[src/rtl/beep_scheduler.sv]
// Buzzer arbiter: sequences click, hourly chime and alarm patterns onto one registered 500 Hz tone.
// Optional macro BEEP_DEBUG_FORCE_EN adds a force_beep input that overrides the tone for bring-up.
module beep_scheduler #(
  parameter int ALARM_SEC    = 5,
  parameter int CHIME_ON_MS  = 200,
  parameter int CHIME_OFF_MS = 300,
  parameter int CLICK_MS     = 20
) (
  input  logic       clk_1khz,
  input  logic       switch_clr,
  input  logic       req_alarm,
  input  logic       req_chime,
  input  logic [4:0] chime_hour,
  input  logic       req_click,
  input  logic       alarm_stop,
`ifdef BEEP_DEBUG_FORCE_EN
  input  logic       force_beep,
`endif
  output logic       beep,
  output logic       busy,
  output logic [1:0] source
);

  typedef enum logic [2:0] {
    IDLE,
    CLICK,
    CHIME_ON,
    CHIME_OFF,
    ALARM
  } state_t;

  localparam logic [1:0] SRC_NONE  = 2'd0;
  localparam logic [1:0] SRC_CLICK = 2'd1;
  localparam logic [1:0] SRC_CHIME = 2'd2;
  localparam logic [1:0] SRC_ALARM = 2'd3;

  localparam logic [9:0] CLICK_LAST     = 10'(CLICK_MS - 1);
  localparam logic [9:0] CHIME_ON_LAST  = 10'(CHIME_ON_MS - 1);
  localparam logic [9:0] CHIME_OFF_LAST = 10'(CHIME_OFF_MS - 1);
  localparam logic [9:0] ALARM_LAST     = 10'd999;
  localparam logic [3:0] ALARM_PERIODS  = 4'(ALARM_SEC);

  state_t     state, state_d;
  logic [9:0] ms_cnt, ms_cnt_d;
  logic [3:0] strokes, strokes_d;
  logic [3:0] secs, secs_d;
  logic       beep_d, fsm_beep, sounding, busy_d;
  logic [1:0] source_d;

  logic       chime_ok;
  logic [3:0] hour_mod;
  logic [3:0] strokes_req;

  // 12-hour stroke count: hour mod 12, with midnight/noon striking twelve.
  assign chime_ok    = req_chime && (chime_hour <= 5'd23);
  assign hour_mod    = (chime_hour >= 5'd12) ? 4'(chime_hour - 5'd12) : chime_hour[3:0];
  assign strokes_req = (hour_mod == 4'd0) ? 4'd12 : hour_mod;

  // NOTE: every always_comb output gets a default first so no path leaves it unassigned (no latch).
  always_comb begin
    state_d   = state;
    ms_cnt_d  = ms_cnt + 10'd1;
    strokes_d = strokes;
    secs_d    = secs;

    case (state)
      IDLE: begin
        ms_cnt_d  = '0;
        strokes_d = '0;
        secs_d    = '0;
      end
      CLICK: begin
        if (ms_cnt == CLICK_LAST) begin
          state_d  = IDLE;
          ms_cnt_d = '0;
        end
      end
      CHIME_ON: begin
        if (ms_cnt == CHIME_ON_LAST) begin
          state_d  = CHIME_OFF;
          ms_cnt_d = '0;
        end
      end
      CHIME_OFF: begin
        if (ms_cnt == CHIME_OFF_LAST) begin
          ms_cnt_d  = '0;
          strokes_d = strokes - 4'd1;
          state_d   = (strokes <= 4'd1) ? IDLE : CHIME_ON;
          if (strokes <= 4'd1) strokes_d = '0;
        end
      end
      ALARM: begin
        if (ms_cnt == ALARM_LAST) begin
          ms_cnt_d = '0;
          secs_d   = secs + 4'd1;
          if (secs_d >= ALARM_PERIODS) begin
            state_d = IDLE;
            secs_d  = '0;
          end
        end
      end
      default: begin
        state_d   = IDLE;
        ms_cnt_d  = '0;
        strokes_d = '0;
        secs_d    = '0;
      end
    endcase

    // Arbitration: source doubles as the priority rank of the current owner.
    if (state == ALARM && alarm_stop) begin
      state_d   = IDLE;
      ms_cnt_d  = '0;
      secs_d    = '0;
      strokes_d = '0;
    end else if (req_alarm) begin
      state_d   = ALARM;
      ms_cnt_d  = '0;
      secs_d    = '0;
      strokes_d = '0;
    end else if (chime_ok && source < SRC_CHIME) begin
      state_d   = CHIME_ON;
      ms_cnt_d  = '0;
      strokes_d = strokes_req;
    end else if (req_click && source == SRC_NONE) begin
      state_d  = CLICK;
      ms_cnt_d = '0;
    end
  end

  always_comb begin
    source_d = SRC_NONE;
    sounding = 1'b0;
    case (state_d)
      CLICK: begin
        source_d = SRC_CLICK;
        sounding = 1'b1;
      end
      CHIME_ON: begin
        source_d = SRC_CHIME;
        sounding = 1'b1;
      end
      CHIME_OFF: source_d = SRC_CHIME;
      ALARM: begin
        source_d = SRC_ALARM;
        sounding = (ms_cnt_d < 10'd100)
                || (ms_cnt_d >= 10'd200 && ms_cnt_d < 10'd300)
                || (ms_cnt_d >= 10'd400 && ms_cnt_d < 10'd500);
      end
      default: begin
        source_d = SRC_NONE;
        sounding = 1'b0;
      end
    endcase
    busy_d   = (state_d != IDLE);
    // Every sounding burst starts on an even count, so the tone opens high.
    fsm_beep = sounding & ~ms_cnt_d[0];
  end

`ifdef BEEP_DEBUG_FORCE_EN
  assign beep_d = force_beep ? ~beep : fsm_beep;
`else
  assign beep_d = fsm_beep;
`endif

  // NOTE: sequential state uses non-blocking assignments so all registers update from pre-edge values.
  always_ff @(posedge clk_1khz or negedge switch_clr) begin
    if (!switch_clr) begin
      state   <= IDLE;
      ms_cnt  <= '0;
      strokes <= '0;
      secs    <= '0;
      beep    <= 1'b0;
      busy    <= 1'b0;
      source  <= SRC_NONE;
    end else begin
      state   <= state_d;
      ms_cnt  <= ms_cnt_d;
      strokes <= strokes_d;
      secs    <= secs_d;
      beep    <= beep_d;
      busy    <= busy_d;
      source  <= source_d;
    end
  end

endmodule

[config.mk]
export PLATFORM = asap7
export DESIGN_NAME = beep_scheduler
export DESIGN_NICKNAME = d
export VERILOG_FILES = /design/src/rtl/beep_scheduler.sv
export SDC_FILE = /design/constraint.sdc
export NUM_CORES = 1
export LEC_CHECK = 0
export BUFFER_PORTS_ARGS = -buffer_cell BUFx3_ASAP7_75t_R
export CAP_MARGIN = 20
export CORE_MARGIN = 1.2
export CORE_UTILIZATION = 40
export CORNER = BC
export DETAILED_ROUTE_END_ITERATION = 7
export SYNTH_ARGS = -nofsm -noshare
export SYNTH_HDL_FRONTEND = slang
export SYNTH_SLANG_ARGS = --single-unit
[constraint.sdc]
# times in ps, capacitances in fF
create_clock -name clk_1khz -period 340 [get_ports clk_1khz]
set_input_delay 85 -clock clk_1khz [delete_from_list [all_inputs] [get_ports clk_1khz]]
set_output_delay 85 -clock clk_1khz [all_outputs]
set_load 5 [all_outputs]
# Word-level counts from Yosys, hierarchy flattened
# Cells that the tools add are included.
dict set report totals {
  register_bits 25
  input_bits 11
  output_inout_bits 4
}
dict set report classes {
  magnitude_cmp 10
  add_sub_neg 4
  n_bitwise 2
  reduce_logical 18
  n_eq_ne 16
  mux 35
}
# operator count
set op_table {}
lappend op_table {{10-bit 2-to-1 mux} 8}
lappend op_table {{4-bit 2-to-1 mux} 11}
lappend op_table {{10-bit case mux with 4 select lines} 1}
lappend op_table {{3-bit 2-to-1 mux} 9}
lappend op_table {{10-bit by 9-bit less-than comparator with 1-bit output (second input constant)} 2}
lappend op_table {{4-bit case mux with 2 select lines} 2}
lappend op_table {{3-bit case mux with 5 select lines} 1}
lappend op_table {{3-bit by 2-bit == test with 1-bit output (second input constant)} 4}
lappend op_table {{10-bit by 1-bit adder with 10-bit output (second input constant)} 1}
lappend op_table {{10-bit == test (second input constant)} 1}
lappend op_table {{10-bit by 5-bit == test with 1-bit output (second input constant)} 1}
lappend op_table {{10-bit by 8-bit == test with 1-bit output (second input constant)} 1}
lappend op_table {{10-bit by 9-bit == test with 1-bit output (second input constant)} 1}
lappend op_table {{10-bit by 8-bit >= comparator with 1-bit output (second input constant)} 1}
lappend op_table {{10-bit by 9-bit >= comparator with 1-bit output (second input constant)} 1}
lappend op_table {{10-bit by 7-bit less-than comparator with 1-bit output (second input constant)} 1}
lappend op_table {{3-bit by 1-bit == test with 1-bit output (second input constant)} 2}
lappend op_table {{3-bit == test (second input constant)} 2}
lappend op_table {{1-bit logical AND} 6}
lappend op_table {{2-bit case mux with 3 select lines} 1}
lappend op_table {{3-bit OR reduction} 2}
lappend op_table {{5-bit by 4-bit >= comparator with 1-bit output (second input constant)} 1}
lappend op_table {{5-bit <= comparator (second input constant)} 1}
lappend op_table {{5-bit inequality test (second input constant)} 1}
lappend op_table {{other kinds (20)} 23}

# Longest topological paths before layout
# Gate-level depths: netlist of the first run.
dict set report depth {
  depth_word 13
  depth_mapped 9
  depth_no_buf 7
}

# Worst setup path after synthesis of the first run
# OpenSTA, ideal clock, no wires.
dict set report synth_timing {
  kind {register -> register}
  from {register ms_cnt[4]}
  to {register beep}
  required_ps 334.1
  setup_ps 5.9
  t_arrival_ps 232.6
  setup_slack_ps 101.5
  path_stages_with_launch 9
  period_less_slack_ps 238.5
  cell_sequence {DFFASRHQNx1 > BUFx6f > OR5x1 > OR4x1 > OR2x2 > XNOR2x1 > OR4x1 > AND3x1 > AO33x2}
}
dict set report synth_between {
  elab_chain_cells 13
}
# element line
set synth_rtl {}
lappend synth_rtl {{start: declaration} 44} ;# logic [9:0] ms_cnt, ms_cnt_d;
lappend synth_rtl {{start signal: assignment} 178} ;# ms_cnt <= ms_cnt_d;
lappend synth_rtl {{10-bit by 1-bit adder with 10-bit output, or another cell as far along} 62} ;# ms_cnt_d = ms_cnt + 10'd1;
lappend synth_rtl {{10-bit 2-to-1 mux (on tied branches)} --}
lappend synth_rtl {{10-bit case mux with 4 select lines} 66} ;# case (state)
lappend synth_rtl {{10-bit 2-to-1 mux} 125} ;# end else if (req_click && source == SRC_NONE) begin
lappend synth_rtl {{10-bit 2-to-1 mux} 121} ;# end else if (chime_ok && source < SRC_CHIME) begin
lappend synth_rtl {{10-bit 2-to-1 mux} 116} ;# end else if (req_alarm) begin
lappend synth_rtl {{10-bit 2-to-1 mux} 111} ;# if (state == ALARM && alarm_stop) begin
lappend synth_rtl {{10-bit by 8-bit >= comparator with 1-bit output or 10-bit by 9-bit less-than comparator with 1-bit output (tied branches)} 147} ;# || (ms_cnt_d >= 10'd200 && ms_cnt_d < 10'd300)
lappend synth_rtl {{1-bit logical AND} 147}
lappend synth_rtl {{1-bit logical OR} 147}
lappend synth_rtl {{1-bit logical OR} 148} ;# || (ms_cnt_d >= 10'd400 && ms_cnt_d < 10'd500);
lappend synth_rtl {{1-bit case mux with 2 select lines} 134} ;# case (state_d)
lappend synth_rtl {{1-bit bitwise AND (*)} 157} ;# fsm_beep = sounding & ~ms_cnt_d[0];
lappend synth_rtl {{via beep_d} 47} ;# logic beep_d, fsm_beep, sounding, busy_d;
lappend synth_rtl {{end signal: assignment} 181} ;# beep <= beep_d;
lappend synth_rtl {{end: declaration} 19} ;# output logic beep,
# Mark *: on every way through the listed nets, which the timed path passes. The rest lies on a longest branch.
# A chain may end at the register's enable or synchronous reset.

# Worst setup path after layout of the first run
# Same ends and word-level chain as after synthesis.

==> flow_metrics.py, run 1 <==
metrics = {
    "synthesis": {
        "synthAdderAreaFrac": 0,
        "syn_area_um2": 25.34,
        "synthArstFlopShare": 1.000,
        "synth_compound_area_frac": 0.1922,
        "synthDistinctLibCells": 31,
        "yosys.area_share.simple": 0.3228,
        "syn-instance-count": 200,
        "synth_warnings": 1,
        "synth_ff_type": "DFFASRHQNx1",
        "synth_comb_area_leader": "simple AND/OR/NAND/NOR gates",
        "ys_ff_latch": 24,
        "seq_area_frac_synth": 0.3590,
        "synth_xor_area_frac": 0.03855,
        "syn_avg_cell_area_um2": 0.1267,
    },
    "sta": {
        "layout_setup_ws_ps": 83.80,
        "rsz0062_at_grt": "false",
        "slew_headroom": 0.8028,
        "fin_tns_setup_ps": 0,
        "whs_ps": 45.78,
        "timing.fmax_ghz": 3.903,
        "worst_slew_pin_slew_ps": 63.11,
        "clock_skew_ps": 3.475,
        "hold_viol": 0,
        "setup_viol_count_final": 0,
        "period_share": 0.7535,
        "fin_crit_ps": 256.2,
        "slew_viol_final": 0,
    },
    "placed_design": {
        "gp_congestion": 0.5643,
        "io_buffers": 14,
        "hpwl_um": 372.2,
        "pre_cts_ws_ps": 86.98,
    },
    "setup_path": {
        "cpPeakStageDelay_ps": 66,
        "startpoint_type": "flop",
        "critPathKind": "flop to flop",
        "cp_num_buf_inv": 0,
        "crit_top_cell": "OR4x1",
        "crit_arrival_ps": 292,
        "crit_path_top_delay_cell": "DFFASRHQNx1",
        "end_kind": "flop",
        "cp_cell_sequence": "OR5x1 > OR4x1 > OR2x2 > XNOR2x1 > OR4x1 > AND3x1 > AO33x2",
        "required_ps": 376,
        "cp_top_family": "simple AND/OR/NAND/NOR gates",
        "worstPathMaxFanout": 9,
    },
    "drt": {
        "first_pass_iters": 4,
        "avgRoutedWirePerCell_um": 1.619,
        "detail-route-antenna-nets": 0,
        "drtIter0Drc": 47,
        "via_per_inst": 6.356,
        "vias": 1837,
        "drt_wl_total_um": 468,
        "route.detailed.drc": 0,
    },
    "global_routing": {
        "grt_max_degree": 25,
        "grtUsageTotal": 0.05544,
        "grt_pass1_wl_um": 796,
        "grt_pass1_vias": 1710,
        "overflow": 0,
    },
    "worst_hold_path": {
        "min_path_type": "input pin to asynchronous set/reset pin",
    },
    "die": {
        "dieArea_um2": 107.3,
        "std_cell_rows": 28,
        "fp.dieW_um": 10.36,
        "ioPinCount": 15,
        "core-area_um2": 59.60,
        "start_util": 0.4251,
        "die_y_um": 10.36,
    },
    "clocking": {
        "clockRootBuffer": "BUFx2",
        "cts_resized": 0,
        "cts.clk_slew.worst_paths_ps": 33,
        "cts_buffers": 3,
        "cts_setup_buffers": 0,
        "postCtsHoldBufs": 0,
        "cts_max_level": 1,
        "clock_sinks": 24,
        "clkLatencyLatePin_ps": 38,
        "cts_tree": "done",
        "clock_path_buffers": 2,
    },
    "layout": {
        "layout-drive-gt1-share": 0.2017,
        "final_common_cell": "INVx1",
        "final_core_util": 0.4819,
        "final_cell_mix": "INVx1 (32), DFFASRHQNx1 (24), TIEHIx1 (24)",
        "layout.nets": 245,
        "antenna_cells": 0,
        "areaGrowthSynthToFinish_pct": 13.35,
    },
    "flow_run": {
        "max_cap_violations": 0,
    },
    "outcome": {
        "status": "finished clean",
    },
    "power_and_ir_drop": {
        "power_density_mw_per_mm2": 11520,
        "irDropWorstVdd_v": 0.002291,
        "power_uw": 330.8,
        "p_leak_nw": 13.78,
    },
}
cell type report:
class | instances | area, µm²
clock buffers | 3 | 0.2187
clock inverters | 1 | 0.07290
fillers | 321 | 30.88
inverters | 32 | 1.400
multi-input cells | 135 | 14.03
flip-flops and latches | 24 | 9.098
well taps | 56 | 1.633
tie cells | 24 | 1.050
repair buffers | 14 | 1.225
worst paths after layout:
kind,start,to,slack [ps],cells after the start
hold / removal,switch_clr,ms_cnt[8]$_DFF_PN0_,46,1
max in group asynchronous,switch_clr,strokes[0]$_DFFE_PN0P_,278,1
hold reg to reg,strokes[1]$_DFFE_PN0P_,strokes[1]$_DFFE_PN0P_,46,1
setup reg to reg,ms_cnt[4]$_DFF_PN0_,beep$_DFF_PN0_,84,7
setup / recovery,ms_cnt[4]$_DFF_PN0_,beep$_DFF_PN0_,84,7
min in group clk_1khz,strokes[1]$_DFFE_PN0P_,strokes[1]$_DFFE_PN0P_,46,1
where the power goes:
group	internal (mW)	switching (mW)	total (mW)
clock	0.0139	0.0350	0.0489
sequential	0.0981	0.0214	0.120
combinational	0.0688	0.0937	0.162
state kept, by name, summed over array words and instances, names as in the netlist:
signal and flops:
ms_cnt 10, strokes 4, secs 3, state 3, source 2, beep 1, busy 1
routing by layer:
layer,routed length [µm],GRT usage
M2,198,0.1361
M3,229,0.1088
M4,29,0.009242
M5,11,0.01417
M6,0,0
M7,0,0
cells by family after synthesis:
family / after synthesis
AOI/OAI and AO/OA: 40
xor gates and xnor gates: 6
buffers and inverters: 40
DFF: 24
other: 1
and+or+nand+nor: 89
through the flow:
| stage | cells | area [µm²] |
|---|---|---|
| finish | 289 | 28.72 |
| global route | 289 | 28.72 |
| CTS | 289 | 28.72 |
| detailed placement | 285 | 28.43 |
| global placement | 285 | 28.43 |
| floorplan | 223 | 26.35 |
worst reg2reg max path, delay by kind of cell (launching register included):
family           cells  stage delay, ps
AND/OR/NAND/NOR      5             146
AO/OA/AOI/OAI        1              28
XOR/XNOR             1              15
flip-flops           1              66
Yosys cell counts (2+ instances only):
cell type	count	area, µm²
NOR2x1	8	0.6998
OAI21x1	6	0.6998
AND3x1	21	1.837
OR2x2	8	0.6998
BUFx2	5	0.3645
AND2x2	9	0.7873
OR4x1	11	1.123
BUFx6f	2	0.2916
NAND2x1	18	1.575
DFFASRHQNx1	24	9.098
OR3x1	6	0.5249
AND4x1	3	0.3062
AOI22x1	3	0.4374
OA211x2	5	0.5832
INVx1	32	1.400
AND5x1	3	0.3499
AOI211x1	3	0.5249
AO32x1	2	0.2333
AO221x1	3	0.4374
AOI21x1	2	0.2333
XNOR2x2	3	0.4811
XOR2x2	2	0.3208
AO21x1	13	1.137
Note: power is estimated with default switching activity, not from simulation.
==> run 2: changes to the inputs <==
- ABC_AREA: unset -> 1
- clock period: 340 -> 230 ps (I/O delays scaled with it)
==> run 2 against run 1 <==
  * The flow now finishes with violations (setup timing)
  * Critical path depth is 4 higher
  * Largest power group unchanged
  * Critical path type unchanged
  * Cell area is 23% higher
  * Synthesized area is 14% higher
  * Clock power is 34% higher
  * Sequential share of layout area is 6.0 points lower
  * Total power is 63% higher
  * Sequential power is 37% higher
  * Non-clock buffer count is 30 higher
  * Via count is 8.7% higher
  * Die area is 11% higher
  * Final cell count is 23% higher
  * First-iteration DRC count is 43% lower
==> flow_metrics.py, run 2 <==
metrics = {
    "clocking": {
        "clockRootBuffer": "BUFx2",
        "postCtsHoldBufs": 0,
        "cts.clk_slew.worst_paths_ps": 30,
        "clkLatencyLatePin_ps": 36,
        "clock_sinks": 24,
        "cts_buffers": 3,
        "cts_tree": "done",
        "cts_max_level": 1,
        "clock_path_buffers": 2,
    },
    "placed_design": {
        "hpwl_um": 427,
        "pre_cts_ws_ps": -8.111,
        "io_buffers": 14,
        "gp_congestion": 0.5488,
    },
    "setup_path": {
        "cp_top_family": "simple AND/OR/NAND/NOR gates",
        "cpPeakStageDelay_ps": 56,
        "worst_r2r_path_depth": 11,
        "critPathKind": "flop to flop",
        "timing.rr.start": "ms_cnt[0]$_DFF_PN0_",
        "cp_num_buf_inv": 1,
        "critPathLaunch": "ms_cnt[0]$_DFF_PN0_",
        "worstPathMaxFanout": 4,
        "path_depth": 11,
        "timing.rr.end": "beep$_DFF_PN0_",
        "crit_path_top_delay_cell": "DFFASRHQNx1",
        "rrSetupSlack_ps": -3,
        "startpoint_type": "flop",
        "end_kind": "flop",
        "cp_cell_sequence": "NOR2x1 > NAND3x1 > BUFx3 > XOR2x2 > NAND2x1 > NOR2x1 > AOI21x1 > OAI21x1 > NAND2x2 > NAND2x1 > AOI21x1",
        "crit_arrival_ps": 259,
        "required_ps": 256,
    },
    "flow_run": {
        "max_cap_violations": 0,
    },
    "layout": {
        "largest_reg_flops": 10,
        "num-fill-cells": 378,
        "layout.nets": 308,
        "layout-drive-gt1-share": 0.3424,
        "final_common_cell": "BUFx3",
        "top_register": "ms_cnt",
        "final_cell_mix": "BUFx3 (41), INVx1 (37), NOR2x1 (28)",
        "reg.largest.list": "ms_cnt: 10 flops, strokes: 4 flops",
        "antenna_cells": 0,
        "areaGrowthSynthToFinish_pct": 22.55,
    },
    "global_routing": {
        "grtUsageTotal": 0.05475,
        "grt_max_degree": 25,
        "grt_pass1_wl_um": 870,
        "overflow": 0,
        "grt_pass1_vias": 1917,
    },
    "synthesis": {
        "syn-instance-count": 231,
        "yosys.cell_count.top_type": "INVx1",
        "ys_top_cells_by_area": "DFFASRHQNx1 (31%), NOR2x1 (8.8%), OAI21x1 (7.3%)",
        "ys_ff_latch": 24,
        "ys_top_cells_by_count": "INVx1 (39), NOR2x1 (29), DFFASRHQNx1 (24), NAND2x1 (21), OAI21x1 (18)",
        "synthDistinctLibCells": 34,
        "syn_area_um2": 28.90,
        "synth_warnings": 1,
        "synthArstFlopShare": 1.000,
        "seq_area_frac_synth": 0.3148,
        "synth_ff_type": "DFFASRHQNx1",
        "synth_top_cell_by_area": "DFFASRHQNx1",
        "synth_top_area_frac": 0.3148,
        "syn_avg_cell_area_um2": 0.1251,
    },
    "power_and_ir_drop": {
        "irDropWorstVdd_v": 0.003525,
        "p_leak_nw": 20.45,
        "power_uw": 538.1,
        "power_density_mw_per_mm2": 15190,
    },
    "sta": {
        "setup_viol_count_final": 1,
        "hold_viol": 0,
        "slew_headroom": 0.8297,
        "rsz0062_at_grt": "true",
        "period_share": 1.014,
        "clock_skew_ps": 3.225,
        "fin_crit_ps": 233.2,
        "layout_setup_ws_ps": -3.171,
        "worst_slew_pin_slew_ps": 54.51,
        "timing.fmax_ghz": 4.289,
        "slew_viol_final": 0,
    },
    "drt": {
        "drt_wl_total_um": 510,
        "avgRoutedWirePerCell_um": 1.437,
        "drtIter0Drc": 27,
        "first_pass_iters": 3,
        "route.detailed.drc": 0,
        "detail-route-antenna-nets": 0,
        "via_per_inst": 5.625,
        "vias": 1997,
    },
    "die": {
        "std_cell_rows": 30,
        "core-area_um2": 68.23,
        "fp.dieW_um": 10.90,
        "die_y_um": 10.90,
        "ioPinCount": 15,
        "start_util": 0.4235,
        "dieArea_um2": 118.8,
    },
    "outcome": {
        "status": "finished with violations",
        "violations": "setup timing",
    },
    "worst_hold_path": {
        "min_path_type": "input pin to asynchronous set/reset pin",
    },
}
## run 2: stage by stage
step	utilization	setup TNS [ps]	std cells	cell area, µm²	hold WS [ps]
2_1_floorplan	-	-11.86	254	29.96	40.60
3_3_place_gp	0.5026	-6.858	344	34.29	50.32
3_5_place_dp	0.5026	-8.111	344	34.29	50.22
4_1_cts	0.5158	-1.901	354	35.20	21.23
5_1_grt	0.5190	-14.02	355	35.41	19.25
6_report	0.5190	-3.171	355	35.41	20.93
## run 2: cells by family (layout without fill, tap and decap cells)
kind of cell / after synthesis / after routing / synth area share
other: 1 / 24 / 0.001514
AND/OR/NAND/NOR: 102 / 102 / 0.3724
XOR/XNOR: 6 / 6 / 0.03330
flip-flops: 24 / 24 / 0.3148
buffers and inverters: 49 / 90 / 0.09284
AO/OA/AOI/OAI: 49 / 49 / 0.1852
## run 2: where the power goes
group          internal, mW  switching (mW)  leakage, nW
Combinational         0.130           0.178         17.8
Clock                0.0180          0.0474        0.130
Sequential            0.145          0.0195         2.52
Total                 0.294           0.245         20.5
## run 2: worst register-to-register path, delay by kind of cell (launching register included)
kind / cells / stage delay [ps]
xor+xnor: 1 / 25
compound gates: 3 / 34
flops: 1 / 56
buf+inv: 1 / 19
simple gates: 6 / 90
## run 2: repair_timing
| item | 4_1_cts | 5_1_grt |
|---|---|---|
| cloned | 1 | 0 |
| resized for setup | 3 | 3 |
| endpoints found under the setup margin | 2 | 4 |
| setup buffers | 6 | 1 |
| pin swaps | 6 | 1 |
## run 2: cell type report
class	instances	area (µm²)	area share
clock buffer	3	0.2187	0.006175
inverter	43	2.027	0.05723
multi-input combinational	157	17.32	0.4891
sequential	24	9.098	0.2569
tap	60	1.750	0.04940
tie	24	1.050	0.02964
timing repair buffer	44	3.951	0.1116
## run 2: worst max-delay path by stage
| stage | endpoint |
|---|---|
| 2_1_floorplan | beep$_DFF_PN0_ |
| 3_3_place_gp | beep$_DFF_PN0_ |
| 3_5_place_dp | beep$_DFF_PN0_ |
| 4_1_cts | beep$_DFF_PN0_ |
| 5_1_grt | beep$_DFF_PN0_ |
| 6_report | beep$_DFF_PN0_ |
## run 2: metal layers
layer	routed length, µm	track usage	vias to the layer above
M1	-	-	835
M2	226	0.1330	1099
M3	248	0.1078	51
M4	23	0.01130	12
M5	11	0.01204	0
M6	0	0	0
M7	0	0	-
